--- src/rtl/mem_wb_stage_if.sv ---
// Data-memory request/ready bus between the M stage and the data memory.
interface mem_wb_stage_if;
  logic        dmem_req;
  logic        dmem_we;
  logic [63:0] dmem_addr;
  logic [63:0] dmem_wdata;
  logic [63:0] dmem_rdata;
  logic        dmem_ready;

  modport master (output dmem_req, dmem_we, dmem_addr, dmem_wdata,
                  input  dmem_rdata, dmem_ready);
  modport slave  (input  dmem_req, dmem_we, dmem_addr, dmem_wdata,
                  output dmem_rdata, dmem_ready);
endinterface

--- src/rtl/mem_wb_stage.sv ---
// Y86-64 M stage: data-memory access via req/ready handshake, loads the W register.
// Optional access timeout enabled by defining DMEM_TIMEOUT_EN.
module mem_wb_stage #(
  parameter int ADDR_LIMIT     = 8192,
  parameter int TIMEOUT_CYCLES = 255
) (
  input  logic                  clk,
  input  logic                  rst_n,
  input  logic [2:0]            M_stat,
  input  logic [3:0]            M_Ins_Code,
  input  logic [3:0]            M_Ins_fun,
  input  logic [63:0]           M_Value_E,
  input  logic [63:0]           M_value_A,
  input  logic [3:0]            M_dstE,
  input  logic [3:0]            M_dstM,
  input  logic                  W_stall,
  mem_wb_stage_if.master        dmem,
  output logic                  m_busy,
  output logic [2:0]            m_stat,
  output logic [2:0]            W_stat,
  output logic [3:0]            W_Ins_Code,
  output logic [63:0]           W_valE,
  output logic [63:0]           W_valM,
  output logic [3:0]            W_dstE,
  output logic [3:0]            W_dstM
);
  localparam logic [63:0] ADDR_MAX = 64'(ADDR_LIMIT - 8);

  typedef enum logic [1:0] {IDLE, WAIT, DONE} state_t;

  typedef struct packed {
    logic [2:0]  stat;
    logic [3:0]  icode;
    logic [63:0] valE;
    logic [63:0] valM;
    logic [3:0]  dstE;
    logic [3:0]  dstM;
  } wreg_t;

  localparam wreg_t BUBBLE = '{stat: 3'd0, icode: 4'h1, valE: 64'd0,
                               valM: 64'd0, dstE: 4'hF, dstM: 4'hF};

  state_t      state, state_nx;
  wreg_t       w_q, w_nx;
  logic        req_q, we_q;
  logic [63:0] addr_q, wdata_q, valM_q;
  logic        is_rd, is_wr, need, addr_err, go, busy;
  logic [63:0] acc_addr;
  logic        expire, to_flag;

  // ifun does not affect memory access or the W register
  logic unused_ifun;
  assign unused_ifun = ^M_Ins_fun;

  always_comb begin
    is_rd    = (M_Ins_Code == 4'h5) || (M_Ins_Code == 4'h9) || (M_Ins_Code == 4'hB);
    is_wr    = (M_Ins_Code == 4'h4) || (M_Ins_Code == 4'h8) || (M_Ins_Code == 4'hA);
    need     = is_rd || is_wr;
    acc_addr = ((M_Ins_Code == 4'h9) || (M_Ins_Code == 4'hB)) ? M_value_A : M_Value_E;
    addr_err = need && (acc_addr > ADDR_MAX);
    go       = need && (M_stat == 3'd0) && !addr_err;
  end

  assign m_stat = addr_err ? 3'd2 : M_stat;

`ifdef DMEM_TIMEOUT_EN
  logic [7:0] to_cnt;

  // ready on the expiry cycle takes priority and completes normally
  assign expire = (state == WAIT) && !dmem.dmem_ready &&
                  (to_cnt == 8'(TIMEOUT_CYCLES - 1));

  always_ff @(posedge clk or negedge rst_n) begin
    if (!rst_n) begin
      to_cnt  <= 8'd0;
      to_flag <= 1'b0;
    end else if (state == IDLE && go) begin
      to_cnt  <= 8'd0;
      to_flag <= 1'b0;
    end else if (state == WAIT) begin
      to_cnt  <= to_cnt + 8'd1;
      if (expire) to_flag <= 1'b1;
    end
  end
`else
  logic unused_to;
  assign unused_to = ^32'(TIMEOUT_CYCLES);
  assign expire    = 1'b0;
  assign to_flag   = 1'b0;
`endif

  always_comb begin
    state_nx = state;
    busy     = 1'b0;
    case (state)
      IDLE: if (go) begin
        busy     = 1'b1;
        state_nx = WAIT;
      end
      WAIT: begin
        busy = 1'b1;
        if (dmem.dmem_ready || expire) state_nx = DONE;
      end
      DONE: if (!W_stall) state_nx = IDLE;
      default: state_nx = IDLE;
    endcase
  end

  assign m_busy = rst_n & busy;

  always_ff @(posedge clk or negedge rst_n) begin
    if (!rst_n) state <= IDLE;
    else        state <= state_nx;
  end

  always_ff @(posedge clk or negedge rst_n) begin
    if (!rst_n) begin
      req_q   <= 1'b0;
      we_q    <= 1'b0;
      addr_q  <= 64'd0;
      wdata_q <= 64'd0;
      valM_q  <= 64'd0;
    end else if (state == IDLE && go) begin
      req_q   <= 1'b1;
      we_q    <= is_wr;
      addr_q  <= acc_addr;
      wdata_q <= M_value_A;
      valM_q  <= 64'd0;
    end else if (state == WAIT && dmem.dmem_ready) begin
      req_q <= 1'b0;
      if (!we_q) valM_q <= dmem.dmem_rdata;
    end else if (expire) begin
      req_q  <= 1'b0;
      valM_q <= 64'd0;
    end
  end

  assign dmem.dmem_req   = req_q;
  assign dmem.dmem_we    = we_q;
  assign dmem.dmem_addr  = addr_q;
  assign dmem.dmem_wdata = wdata_q;

  always_comb begin
    w_nx = w_q;
    if (!W_stall) begin
      if (m_busy) begin
        w_nx = BUBBLE;
      end else begin
        w_nx.stat  = to_flag ? 3'd2 : m_stat;
        w_nx.icode = M_Ins_Code;
        w_nx.valE  = M_Value_E;
        w_nx.valM  = (state == DONE && is_rd && !to_flag) ? valM_q : 64'd0;
        w_nx.dstE  = M_dstE;
        w_nx.dstM  = M_dstM;
      end
    end
  end

  always_ff @(posedge clk or negedge rst_n) begin
    if (!rst_n) w_q <= BUBBLE;
    else        w_q <= w_nx;
  end

  assign W_stat     = w_q.stat;
  assign W_Ins_Code = w_q.icode;
  assign W_valE     = w_q.valE;
  assign W_valM     = w_q.valM;
  assign W_dstE     = w_q.dstE;
  assign W_dstM     = w_q.dstM;
endmodule

--- src/flat_wrapper.sv ---
// flat-port wrapper written by rule: the top's interface ports become plain ports
module mem_wb_stage_flat 
#(
  parameter int ADDR_LIMIT     = 8192,
  parameter int TIMEOUT_CYCLES = 255
)
  (clk, rst_n, M_stat, M_Ins_Code, M_Ins_fun, M_Value_E, M_value_A, M_dstE, M_dstM, W_stall, m_busy, m_stat, W_stat, W_Ins_Code, W_valE, W_valM, W_dstE, W_dstM, dmem_dmem_req, dmem_dmem_we, dmem_dmem_addr, dmem_dmem_wdata, dmem_dmem_rdata, dmem_dmem_ready);
  mem_wb_stage_if dmem_i ();
  input  logic clk;
  input  logic rst_n;
  input  logic [2:0] M_stat;
  input  logic [3:0] M_Ins_Code;
  input  logic [3:0] M_Ins_fun;
  input  logic [63:0] M_Value_E;
  input  logic [63:0] M_value_A;
  input  logic [3:0] M_dstE;
  input  logic [3:0] M_dstM;
  input  logic W_stall;
  output logic m_busy;
  output logic [2:0] m_stat;
  output logic [2:0] W_stat;
  output logic [3:0] W_Ins_Code;
  output logic [63:0] W_valE;
  output logic [63:0] W_valM;
  output logic [3:0] W_dstE;
  output logic [3:0] W_dstM;
  output wire logic [$bits(dmem_i.dmem_req)-1:0] dmem_dmem_req;
  output wire logic [$bits(dmem_i.dmem_we)-1:0] dmem_dmem_we;
  output wire logic [$bits(dmem_i.dmem_addr)-1:0] dmem_dmem_addr;
  output wire logic [$bits(dmem_i.dmem_wdata)-1:0] dmem_dmem_wdata;
  input wire logic [$bits(dmem_i.dmem_rdata)-1:0] dmem_dmem_rdata;
  input wire logic [$bits(dmem_i.dmem_ready)-1:0] dmem_dmem_ready;
  assign dmem_dmem_req = dmem_i.dmem_req;
  assign dmem_dmem_we = dmem_i.dmem_we;
  assign dmem_dmem_addr = dmem_i.dmem_addr;
  assign dmem_dmem_wdata = dmem_i.dmem_wdata;
  assign dmem_i.dmem_rdata = dmem_dmem_rdata;
  assign dmem_i.dmem_ready = dmem_dmem_ready;
  mem_wb_stage #(.ADDR_LIMIT(ADDR_LIMIT), .TIMEOUT_CYCLES(TIMEOUT_CYCLES)) u_core (.clk(clk), .rst_n(rst_n), .M_stat(M_stat), .M_Ins_Code(M_Ins_Code), .M_Ins_fun(M_Ins_fun), .M_Value_E(M_Value_E), .M_value_A(M_value_A), .M_dstE(M_dstE), .M_dstM(M_dstM), .W_stall(W_stall), .dmem(dmem_i), .m_busy(m_busy), .m_stat(m_stat), .W_stat(W_stat), .W_Ins_Code(W_Ins_Code), .W_valE(W_valE), .W_valM(W_valM), .W_dstE(W_dstE), .W_dstM(W_dstM));
endmodule
--- config.mk ---
export PLATFORM = ihp-sg13g2
export DESIGN_NAME = mem_wb_stage_flat
export DESIGN_NICKNAME = d
export VERILOG_FILES = /design/src/rtl/mem_wb_stage_if.sv /design/src/rtl/mem_wb_stage.sv /design/src/flat_wrapper.sv
export SDC_FILE = /design/constraint.sdc
export NUM_CORES = 1
export LEC_CHECK = 0
export BUFFER_PORTS_ARGS = -buffer_cell sg13g2_buf_2
export CAP_MARGIN = 5
export CORE_MARGIN = 30
export CORE_UTILIZATION = 50
export CTS_BUF_LIST = sg13g2_buf_8
export CTS_CLUSTER_DIAMETER = 30
export CTS_CLUSTER_SIZE = 4
export DETAILED_ROUTE_END_ITERATION = 8
export PLACE_DENSITY = 0.82
export SLEW_MARGIN = 20
export SYNTH_ARGS = -nofsm -noshare
export SYNTH_HDL_FRONTEND = slang
export SYNTH_SLANG_ARGS = --single-unit
export TNS_END_PERCENT = 50
--- constraint.sdc ---
create_clock -name clk -period 4.1 [get_ports clk]
set_clock_uncertainty 0.2 [all_clocks]
set_input_delay 0 -clock clk [delete_from_list [all_inputs] [get_ports clk]]
set_output_delay 0 -clock clk [all_outputs]
set_load 0.02 [all_outputs]
==> metrics.cfg, run 1 <==
[sta]
fin_tns_setup_ns=0
post-route-min-period_ns=3.24
finalMaxSlewViolations=0
setup_viol=0
hold_viol_final=0
fin_crit_sh_pct=79.1
tightest_slew_ns=0.806
rsz0062_at_grt=no
relSlewSlack_pct=67.9
drv_fanout=1
max_freq_mhz=308

[floorplan]
die_w_um=283
die-area_mm2=0.0802
row_count=58
taps=0
chipHeight_um=283
start_util_pct=51.0
design.core.area_mm2=0.0488
top_level_ports=492

[min_path]
hold_depth=4
hold_start=dmem_dmem_rdata[34]
min_to=u_core.valM_q[34]
worstHoldPathType=input port to flop

[synth]
synth.most_common_cell=dfrbpq_1
yosys-top-cells-area=dfrbpq_1 (67%), mux2_1 (6.6%), nand2_1 (6.2%), o21ai_1 (3.0%), a22oi_1 (2.8%)
synth_top_area_share_pct=66.7
synthCells=1207
synth_warnings=1
ys_seq_area_share_pct=66.7
ys_dominant_reg_cell=dfrbpq_1
synth_area_per_cell_um2=20.6
synth_largest_area_cell=dfrbpq_1
yosys_register_bits=339
synth_common_cells=dfrbpq_1 (339), nand2_1 (213), mux2_1 (91)
syn_area_mm2=0.0249
synth_cell_types=25
synth.net_count=1422

[global_routing]
antenna_found_initial=0
grt.overflow.total=0
grt_max_degree=17
grt_pass1_wl_um=128000
grtUsageTotal_pct=14.4
grt_pass1_vias=14200

[place]
dp.final_hpwl_um=55500
portBuffers=487
gp_congestion=0.618
placed_area_mm2=0.0297

[power]
intPower_mw=7.25
peakVddDrop_v=0.00562
pwr-share-comb_pct=6.7
clock_power_share_pct=40.7
power_switching_mw=1.60
p_leak_nw=1100
switching_share_pct=18.1
powerDensity_mw_per_mm2=234
seq_power_share_pct=52.6

[final_layout]
flow.area_growth_from_synthesis_pct=51.4
stdcell_area_mm2=0.0377
final_nets=2398
layout-drive-gt1-share_pct=28.4
antenna_cells=0

[detailed_routing]
drtPass1Iterations=5
wl_metal3_um=34900
drtAntennaViolNets=0
wl_metal2_um=47300
drt_iter0_drc=1619
drt-wirelength-per-cell_um=41.3
wirelength_um=92400
via_count=14700
vias_per_cell=6.58
drc=0
wl_metal4_um=10200

[clock_network]
h-tree-depth=4
cts_setup_buffers=0
cts.sinks=339
clkLatencyLatePin_ns=0.34
cts.clk_slew.worst_paths_ns=0.03
cts_resized=0
root_buffer=buf_8
cts_tree=built
cts_made_buffers=116
cts.path.max_buffers=3

[run]
maxCapViolCount=0

[critical_path]
start_kind=input port
reg2reg_to=u_core.W_valE[40]
criticalPathCategory=input port to flop
r2r_slack_ns=1.57
arrival_ns=3.27
crit_path_end_kind=flop
crit_fanout=8
regToRegStartpoint=u_core.state[1]
rr_worst_depth=10
critPathRequiredTime_ns=4.12

[outcome]
outcome=finished with violations
failed_checks=fanout limit

[through the flow]
| step | std cells | utilization (%) | setup WS (ns) | hold slack, ns | power [mW] |
|---|---|---|---|---|---|
| 6_report | 2234 | 77.3 | 0.857 | 0.0287 | 8.85 |
| 5_1_grt | 2234 | 77.3 | 0.698 | 0.00286 | 9.02 |
| 4_1_cts | 2230 | 77.1 | 1.18 | 0.000233 | 8.67 |
| 3_5_place_dp | 1778 | 60.9 | 1.46 | -0.0393 | 5.05 |
| 3_3_place_gp | 1778 | 60.9 | 1.54 | -0.0450 | 5.04 |
| 2_1_floorplan | 1207 | - | 2.75 | -0.118 | 4.82 |
[power groups by stage]
stage               registers (mW)  logic (mW)  clock network (mW)
finish                        4.65       0.595                3.60
global route                  4.66       0.627                3.74
CTS                           4.65       0.557                3.47
detailed placement            4.68       0.374                   0
global placement              4.68       0.365                   0
floorplan                     4.71       0.106                   0
[worst max-delay path, cell delays in order]
cell	delay, ns
dlygate4sd3_1	0.36
dlygate4sd3_1	0.39
buf_2	0.09
nor4_1	0.26
nand3_1	0.24
o21ai_1	0.13
and4_1	0.20
nand3_1	0.12
a21oi_2	0.15
buf_1	0.19
buf_1	0.23
buf_1	0.21
buf_1	0.20
o21ai_1	0.11
dlygate4sd3_1	0.39
[routing by layer]
metal	global-route usage, %	vias up	share of wire [%]
Metal1	-	6332	-
Metal5	0	-	0.0054
Metal3	18.9	1108	38
Metal4	2.47	2	11
Metal2	38.8	7247	51
[layout make-up]
type                    count  area [µm²]
flip-flops and latches    339       16600
fillers                  1685       11100
repair buffers            938       10300
multi-input cells         712        7120
clock buffers             129        3040
inverters                  76         414
clock inverters            40         249
[cell usage in the layout (no fill, tap or decap), drive strengths merged]
master       netlist  routed
buf               80     780
dfrbpq           339     339
dlygate4sd3        0     287
nand2            213     213
inv               76     116
mux2              91      91
o21ai             82      82
nand2b            69      69
a21oi             66      66
a22oi             64      64
and2              53      53
nor4              25      25
nand4             10      10
or2               10      10
nor3               7       7
nor2               7       7
nand3b             5       5
a21o               4       4
nand3              3       3
and4               1       1
or4                1       1
and3               1       1
[flip-flops by register name, indices dropped and copies added, names as in the netlist]
signal	count
u_core.W_valE	64
u_core.W_valM	64
u_core.dmem.dmem_addr	64
u_core.dmem.dmem_wdata	64
u_core.valM_q	64
u_core.W_Ins_Code	4
u_core.W_dstE	4
u_core.W_dstM	4
u_core.W_stat	3
u_core.state	2
u_core.dmem.dmem_req	1
u_core.dmem.dmem_we	1
[what timing repair did]
item,4_1_cts,5_1_grt
hold buffers,283,4
endpoints found under the hold margin,245,4
endpoints found under the setup margin,0,0
[cells by family (layout without fill, tap and decap cells)]
kind of cell           count (synthesis)  count (layout)  share of synthesized area [%]
AOI/OAI and AO/OA                    216             216                           8.40
buffers and inverters                156            1183                           4.77
DFF                                  339             339                           66.7
muxes                                 91              91                           6.63
and+or+nand+nor                      405             405                           13.5
[worst max path at each step]
stage / start / endpoint / slack, ns / depth (start not counted)
floorplan: M_Ins_Code[2] / u_core.W_valE[0] / 2.75 / 10
CTS: M_Ins_Code[0] / u_core.W_valE[40] / 1.18 / 14
finish: M_value_A[34] / u_core.W_valE[40] / 0.86 / 15
detailed placement: M_Ins_Code[0] / u_core.dmem.dmem_wdata[45] / 1.46 / 12
global placement: M_Ins_Code[0] / u_core.dmem.dmem_wdata[59] / 1.54 / 12
global route: M_value_A[34] / u_core.W_valE[40] / 0.70 / 15
Note: power is estimated with default switching activity, not from simulation.
==> run 2, diff against run 1 <==
--- a/config.mk
+++ b/config.mk
@@ -5,6 +5,7 @@
 export SDC_FILE = /design/constraint.sdc
 export NUM_CORES = 1
 export LEC_CHECK = 0
+export ABC_AREA = 1
 export BUFFER_PORTS_ARGS = -buffer_cell sg13g2_buf_2
 export CAP_MARGIN = 5
 export CORE_MARGIN = 30
@@ -13,7 +14,7 @@
 export CTS_CLUSTER_DIAMETER = 30
 export CTS_CLUSTER_SIZE = 4
 export DETAILED_ROUTE_END_ITERATION = 8
-export PLACE_DENSITY = 0.82
+export PLACE_DENSITY = 0.8
 export SLEW_MARGIN = 20
 export SYNTH_ARGS = -nofsm -noshare
 export SYNTH_HDL_FRONTEND = slang
==> constraint.sdc (replaced) <==
create_clock -name clk -period 3.3 [get_ports clk]
set_clock_uncertainty 0.2 [all_clocks]
set_input_delay 0 -clock clk [delete_from_list [all_inputs] [get_ports clk]]
set_output_delay 0 -clock clk [all_outputs]
set_load 0.02 [all_outputs]
==> run 2 against run 1 <==
The flow still finishes with violations (fanout limit). Critical path depth is 8 higher. First-iteration DRC count is 2.5% lower. Synthesized cell count is 37% higher. Count of clock-buffer cells in the layout stayed put. Sequential share of layout area is 3.0 points lower. Sequential cell count stayed put. Synthesized area is 14% higher. Critical endpoint is now u_core.W_dstM[2].
==> metrics.cfg, run 2 <==
[outcome]
outcome=finished with violations
failed_checks=fanout limit

[sta]
finalMaxSlewViolations=0  ; unchanged
fin_tns_setup_ns=0  ; unchanged
setup_ws_ns=0.162  ; -0.695 ns
drv_fanout=1  ; unchanged
fin_crit_sh_pct=95.1
setup_viol=0  ; unchanged
max_freq_mhz=319
rsz0062_at_grt=no
relSlewSlack_pct=77.1  ; +9.2 points
tightest_slew_ns=0.574  ; -0.231 ns
hold_viol_final=0  ; unchanged
post-route-min-period_ns=3.14

[synth]
synth_common_cells=dfrbpq_1 (339), nand2_1 (273), inv_1 (236)
synth_cell_types=24  ; -4.0%
synth.most_common_cell=dfrbpq_1
yosys-top-cells-area=dfrbpq_1 (58%), nand2_1 (6.9%), nand2_2 (6.2%), o21ai_1 (5.9%), inv_1 (4.5%)
ys_dominant_reg_cell=dfrbpq_1
syn_area_mm2=0.0285  ; +14%
synth_top_area_share_pct=58.2  ; -8.4 points
ys_seq_area_share_pct=58.2  ; -8.4 points
synth_warnings=1  ; unchanged
yosys_register_bits=339  ; unchanged
synth_largest_area_cell=dfrbpq_1
synthCells=1655  ; +37%
synth_area_per_cell_um2=17.2  ; -17%
synth.net_count=1870  ; +32%

[final_layout]
layout-drive-gt1-share_pct=30.4  ; +2.0 points
flow.area_growth_from_synthesis_pct=41.9
antenna_cells=0  ; unchanged
stdcell_area_mm2=0.0405  ; +7.3%
final_cells=2694  ; +21%
mostFrequentLayoutCells=buf_2 (498), dfrbpq_1 (339), nand2_1 (273), dlygate4sd3_1 (269), inv_1 (261)
mostFrequentLayoutCell=buf_2
final_nets=2857  ; +19%

[place]
portBuffers=487  ; unchanged
place_inst=2246  ; +26%
dp.final_hpwl_um=62600  ; +13%
pre_cts_slack_ns=0.544  ; -0.918 ns
placed_area_mm2=0.0327  ; +10%
gp_congestion=0.645  ; +4.4%

[run]
maxCapViolCount=0  ; unchanged

[detailed_routing]
wirelength_um=98300  ; +6.4%
vias_per_cell=6.14  ; -6.6%
wl_metal3_um=40900  ; +17%
highest_layer=Metal5
via_count=16500  ; +13%
drt-wirelength-per-cell_um=36.5  ; -12%
drt_iter0_drc=1578  ; -2.5%
wl_metal2_um=47700  ; +0.91%
drtPass1Iterations=4  ; -1
drc=0  ; unchanged
drtAntennaViolNets=0  ; unchanged
wl_metal4_um=9600  ; -5.9%

[floorplan]
die_w_um=299  ; +5.5%
die-area_mm2=0.0893  ; +11%
top_level_ports=492  ; unchanged
taps=0  ; unchanged
chipHeight_um=299  ; +5.5%
start_util_pct=50.2  ; -0.82 points
row_count=63  ; +8.6%
design.core.area_mm2=0.0568  ; +16%

[power]
powerDensity_mw_per_mm2=314  ; +34%
peakVddDrop_v=0.0274  ; +390%
p_leak_nw=1460  ; +32%
p_total_mw=12.7  ; +43%

[critical_path]
arrival_ns=3.17  ; -0.10 ns
cp_common_cell=nand2_2
cp_slowest_cell=dlygate4sd3_1
critical-path-max-stage-delay_ns=0.38  ; about the same
criticalPathCategory=input port to flop
critPathRequiredTime_ns=3.33  ; -0.79 ns
start_kind=input port
rr_worst_depth=8  ; -2
crit_fanout=8  ; unchanged
crit_path_cell_trace=dlygate4sd3_1, buf_2, nand3_1, buf_8, buf_1, buf_1, nor2_1, a21oi_1, nor2_1, nand2_1, nor3_1, nor2b_2, nand2_2, nand2_2, nand4_1, buf_1, nand2_2, nand2_2, buf_2, buf_1, nand2_2, nand2_2, dlygate4sd3_1
crit_path_end_kind=flop

[global_routing]
antenna_found_initial=0  ; unchanged
grt.overflow.total=0  ; unchanged
grt_pass1_vias=16200  ; +14%
grtUsageTotal_pct=14.0  ; -0.49 points
grt_max_degree=17  ; unchanged
grt_pass1_wl_um=138000  ; +8.1%

[clock_network]
cts.sinks=339  ; unchanged
cts_tree=built
clkLatencyLatePin_ns=0.35  ; about the same
cts_made_buffers=119  ; +2.6%
root_buffer=buf_8
cts.path.max_buffers=3  ; unchanged
h-tree-depth=4  ; unchanged
cts.clk_slew.worst_paths_ns=0.03  ; about the same

[min_path]
worstHoldPathType=input port to flop
hold_depth=4  ; unchanged

==> run 2: cell types whose count changed in the layout (fill, tap and decap cells not counted), sizes merged, moves of 64 or more <==
cell | previous run | this run
nand2 | 213 | 436
inv | 116 | 281
nor2 | 7 | 121
nand3 | 3 | 108
o21ai | 82 | 187
nand2b | 69 | 2
a22oi | 64 | 0
==> run 2: final cells by class <==
class	instances	area (µm²)
flip-flops and latches	339	16600
repair buffers	966	10400
clock inverters	44	274
fillers	2166	16300
multi-input cells	979	8850
inverters	237	1300
clock buffers	129	3040
==> run 2: power breakdown <==
group / internal (mW) / switching (mW) / total [mW]
logic: 0.701 / 0.914 / 1.62
clock network: 2.90 / 1.58 / 4.48
registers: 6.34 / 0.257 / 6.60
==> run 2: per-stage QoR <==
step | util [%] | hold slack [ns]
floorplan | - | -0.118
global placement | 57.6 | -0.0361
detailed placement | 57.6 | -0.0347
CTS | 71.1 | 0.0000177
global route | 71.2 | 0.00183
finish | 71.2 | 0.0241
==> run 2: final timing paths <==
path / from / end / slack [ns]
worst max-delay path: M_Ins_Code[0] / u_core.W_dstM[2] / 0.16
worst min-delay path: dmem_dmem_rdata[42] / u_core.valM_q[42] / 0.02
worst max register to register: u_core.state[0] / u_core.W_valM[55] / 1.24
worst min register to register: u_core.dmem.dmem_addr[15] / u_core.dmem.dmem_addr[15] / 0.07
max in group asynchronous: rst_n / u_core.dmem.dmem_wdata[58] / 1.57
min in group asynchronous: rst_n / u_core.dmem.dmem_addr[23] / 0.30
==> run 2: layer usage <==
layer,global-route usage [%],vias up
Metal1,-,7447
Metal2,34.8,7960
Metal3,20.4,1127
Metal4,2.28,7
Metal5,0,-
==> run 2: worst max-delay path, delay by kind of cell <==
family	cells	cell delay [ns]
buffers and inverters	9	1.71
AOI/OAI and AO/OA	1	0.07
and+or+nand+nor	13	1.36
==> run 2: cell families after synthesis <==
group / Yosys count / synth area share [%]
buffers and inverters: 337 / 10.8
AND/OR/NAND/NOR: 735 / 22.0
AO/OA/AOI/OAI: 205 / 6.52
flip-flops: 339 / 58.2
multiplexers: 39 / 2.48
==> run 2: what timing repair did <==
| item | 4_1_cts | 5_1_grt |
|---|---|---|
| setup buffers | 0 | 6 |
| setup endpoints to repair | 0 | 6 |
| resized for setup | 0 | 1 |
| hold buffers | 268 | 1 |
| hold endpoints to repair | 265 | 1 |
==> run 3, diff against run 2 <==
--- a/config.mk
+++ b/config.mk
@@ -15,6 +15,7 @@
 export CTS_CLUSTER_SIZE = 4
 export DETAILED_ROUTE_END_ITERATION = 8
 export PLACE_DENSITY = 0.8
+export REMOVE_ABC_BUFFERS = 1
 export SLEW_MARGIN = 20
 export SYNTH_ARGS = -nofsm -noshare
 export SYNTH_HDL_FRONTEND = slang
==> run 3 against run 2 <==
The run still ends with fanout limit unresolved. Cell count down 1.6%. Total power down 0.35%. Non-clock buffer count down 40. Wire length down 2.3%. Via count down 2.8%. Highest routed layer unchanged.
==> metrics.cfg, run 3 (synthesized netlist as in run 2, its figures left out) <==
[outcome]
outcome=finished with violations
failed_checks=fanout limit

[final_layout]
final_nets=2815  ; -1.5%
layout-drive-gt1-share_pct=31.1  ; +0.66 points
antenna_cells=0  ; unchanged
stdcell_area_mm2=0.0398  ; -1.5%
fill_cells=2281  ; +5.3%
mostFrequentLayoutCell=buf_2
flow.area_growth_from_synthesis_pct=39.7
mostFrequentLayoutCells=buf_2 (498), dfrbpq_1 (339), nand2_1 (273), inv_1 (255), dlygate4sd3_1 (231)

[floorplan]
die-area_mm2=0.0893  ; unchanged
row_count=63  ; unchanged
taps=0  ; unchanged
die_w_um=299  ; unchanged
design.core.area_mm2=0.0568  ; unchanged
top_level_ports=492  ; unchanged
chipHeight_um=299  ; unchanged
start_util_pct=50.2  ; unchanged

[critical_path]
r2r_slack_ns=1.15  ; -0.09 ns
start_kind=input port
criticalPathCategory=input port to flop
critical-path-max-stage-delay_ns=0.39  ; about the same
regToRegStartpoint=u_core.state[0]
crit_fanout=8  ; unchanged
critPathRequiredTime_ns=3.33  ; about the same
crit_family=buffers and inverters
rr_worst_depth=12  ; +4
critPathBufInv=10  ; +1
worstSetupStartpoint=M_Ins_Code[0]
arrival_ns=3.17  ; about the same
crit_path_end_kind=flop
crit_path_cell_trace=dlygate4sd3_1, buf_2, nand3_1, buf_8, buf_1, buf_1, nor2_1, a21oi_1, nor2_1, nand2_1, nor3_1, nor2b_2, nand2_2, nand2_2, nand4_1, buf_4, buf_2, buf_1, buf_1, o21ai_1, dlygate4sd3_1
cp_slowest_cell=dlygate4sd3_1
cp_common_cell=buf_1
worst-path-stages=21  ; -8.7%

[detailed_routing]
wl_metal4_um=7620  ; -21%
drc=0  ; unchanged
wirelength_um=96000  ; -2.3%
vias_per_cell=6.07  ; -1.2%
drtPass1Iterations=5  ; +1
wl_metal2_um=46800  ; -2.0%
drt_iter0_drc=1543  ; -2.2%
drt-wirelength-per-cell_um=36.2  ; -0.65%
drtAntennaViolNets=0  ; unchanged
highest_layer=Metal5
via_count=16100  ; -2.8%
wl_metal3_um=41400  ; +1.2%

[global_routing]
grt.overflow.total=0  ; unchanged
grtUsageTotal_pct=13.5  ; -0.49 points
antenna_found_initial=0  ; unchanged
grt_pass1_vias=15800  ; -2.3%
grt_max_degree=17  ; unchanged
grt_pass1_wl_um=134000  ; -3.0%

[clock_network]
cts.sinks=339  ; unchanged
h-tree-depth=4  ; unchanged
cts_tree=built
cts_made_buffers=117  ; -1.7%
cts.path.max_buffers=3  ; unchanged
cts.clk_slew.worst_paths_ns=0.03  ; about the same
clkLatencyLatePin_ns=0.36  ; about the same
root_buffer=buf_8

[sta]
tightest_slew_ns=0.355  ; -0.219 ns
relSlewSlack_pct=85.8  ; +8.7 points
max_freq_mhz=319  ; +0.11%
hold_viol_final=0  ; unchanged
drv_fanout=1  ; unchanged
finalMaxSlewViolations=0  ; unchanged
fin_crit_sh_pct=95.0  ; -0.10 points
rsz0062_at_grt=no
post-route-min-period_ns=3.13  ; -0.00346 ns
setup_viol=0  ; unchanged

[power]
peakVddDrop_v=0.00531  ; -81%
powerDensity_mw_per_mm2=317  ; +1.2%
p_leak_nw=1460  ; +0.59%
p_total_mw=12.6  ; -0.35%

[min_path]
worstHoldPathType=input port to flop
hold_start=dmem_dmem_rdata[28]
hold_depth=4  ; unchanged

[run]
maxCapViolCount=0  ; unchanged

[place]
portBuffers=487  ; unchanged
placed_area_mm2=0.0327  ; about the same
dp.final_hpwl_um=62100  ; -0.72%
gp_congestion=0.657  ; +1.9%

[run 3: cell types whose count changed in the layout (fill, tap and decap cells not counted), sizes merged]
cell         change
inv              -4
buf              -2
dlygate4sd3     -38
[run 3: layout make-up]
| cell class | instances | area (µm²) | area share [%] |
|---|---|---|---|
| clock buffer | 129 | 3040 | 7.64 |
| inverter | 237 | 1300 | 3.27 |
| sequential | 339 | 16600 | 41.7 |
| timing repair buffer | 926 | 9800 | 24.6 |
| clock inverter | 40 | 256 | 0.642 |
| multi-input combinational | 979 | 8840 | 22.2 |
[run 3: per-layer routing]
metal | vias up | track usage [%]
Metal1 | 7341 | -
Metal2 | 7793 | 33.0
Metal3 | 922 | 20.5
Metal4 | 19 | 1.59
Metal5 | - | 0.0961
[run 3: final timing paths]
path                                                   end
worst max-delay path            u_core.dmem.dmem_wdata[11]
worst min-delay path                     u_core.valM_q[28]
worst max register to register           u_core.valM_q[55]
worst min register to register   u_core.dmem.dmem_addr[31]
max in group asynchronous                u_core.W_valM[37]
min in group asynchronous       u_core.dmem.dmem_wdata[27]
[run 3: report_power, final]
part | switching [mW] | internal (mW) | total, mW
clock network | 1.59 | 2.90 | 4.48
registers | 0.248 | 6.34 | 6.59
logic | 0.897 | 0.677 | 1.57
total | 2.73 | 9.91 | 12.6
[run 3: worst register-to-register path, stage by stage (launching register included)]
cell and delay (ns):
dfrbpq_1 0.19, inv_1 0.06, nor2_1 0.07, inv_1 0.07, nor2_1 0.09, inv_1 0.06
nor2_1 0.20, buf_2 0.19, buf_1 0.20, buf_1 0.20, buf_1 0.21, nand3_1 0.19
o21ai_1 0.08
[run 3: through the flow]
step                setup TNS (ns)  hold slack, ns  std cells  util (%)  setup WS, ns
floorplan                 -1822.86          -0.118       1555         -         -8.58
finish                           0          0.0192       2650      70.1         0.166
detailed placement               0         -0.0241       2247      57.6         0.255
CTS                              0       0.0000101       2640      69.8         0.157
global placement                 0         -0.0436       2247      57.6         0.359
global route                     0         0.00463       2650      70.1       0.00855
[run 3: what timing repair did]
| item | 4_1_cts | 5_1_grt |
|---|---|---|
| endpoints found under the setup margin | 0 | 8 |
| setup buffers | 0 | 3 |
| resized for setup | 0 | 5 |
| hold endpoints to repair | 238 | 7 |
| hold buffers | 224 | 7 |
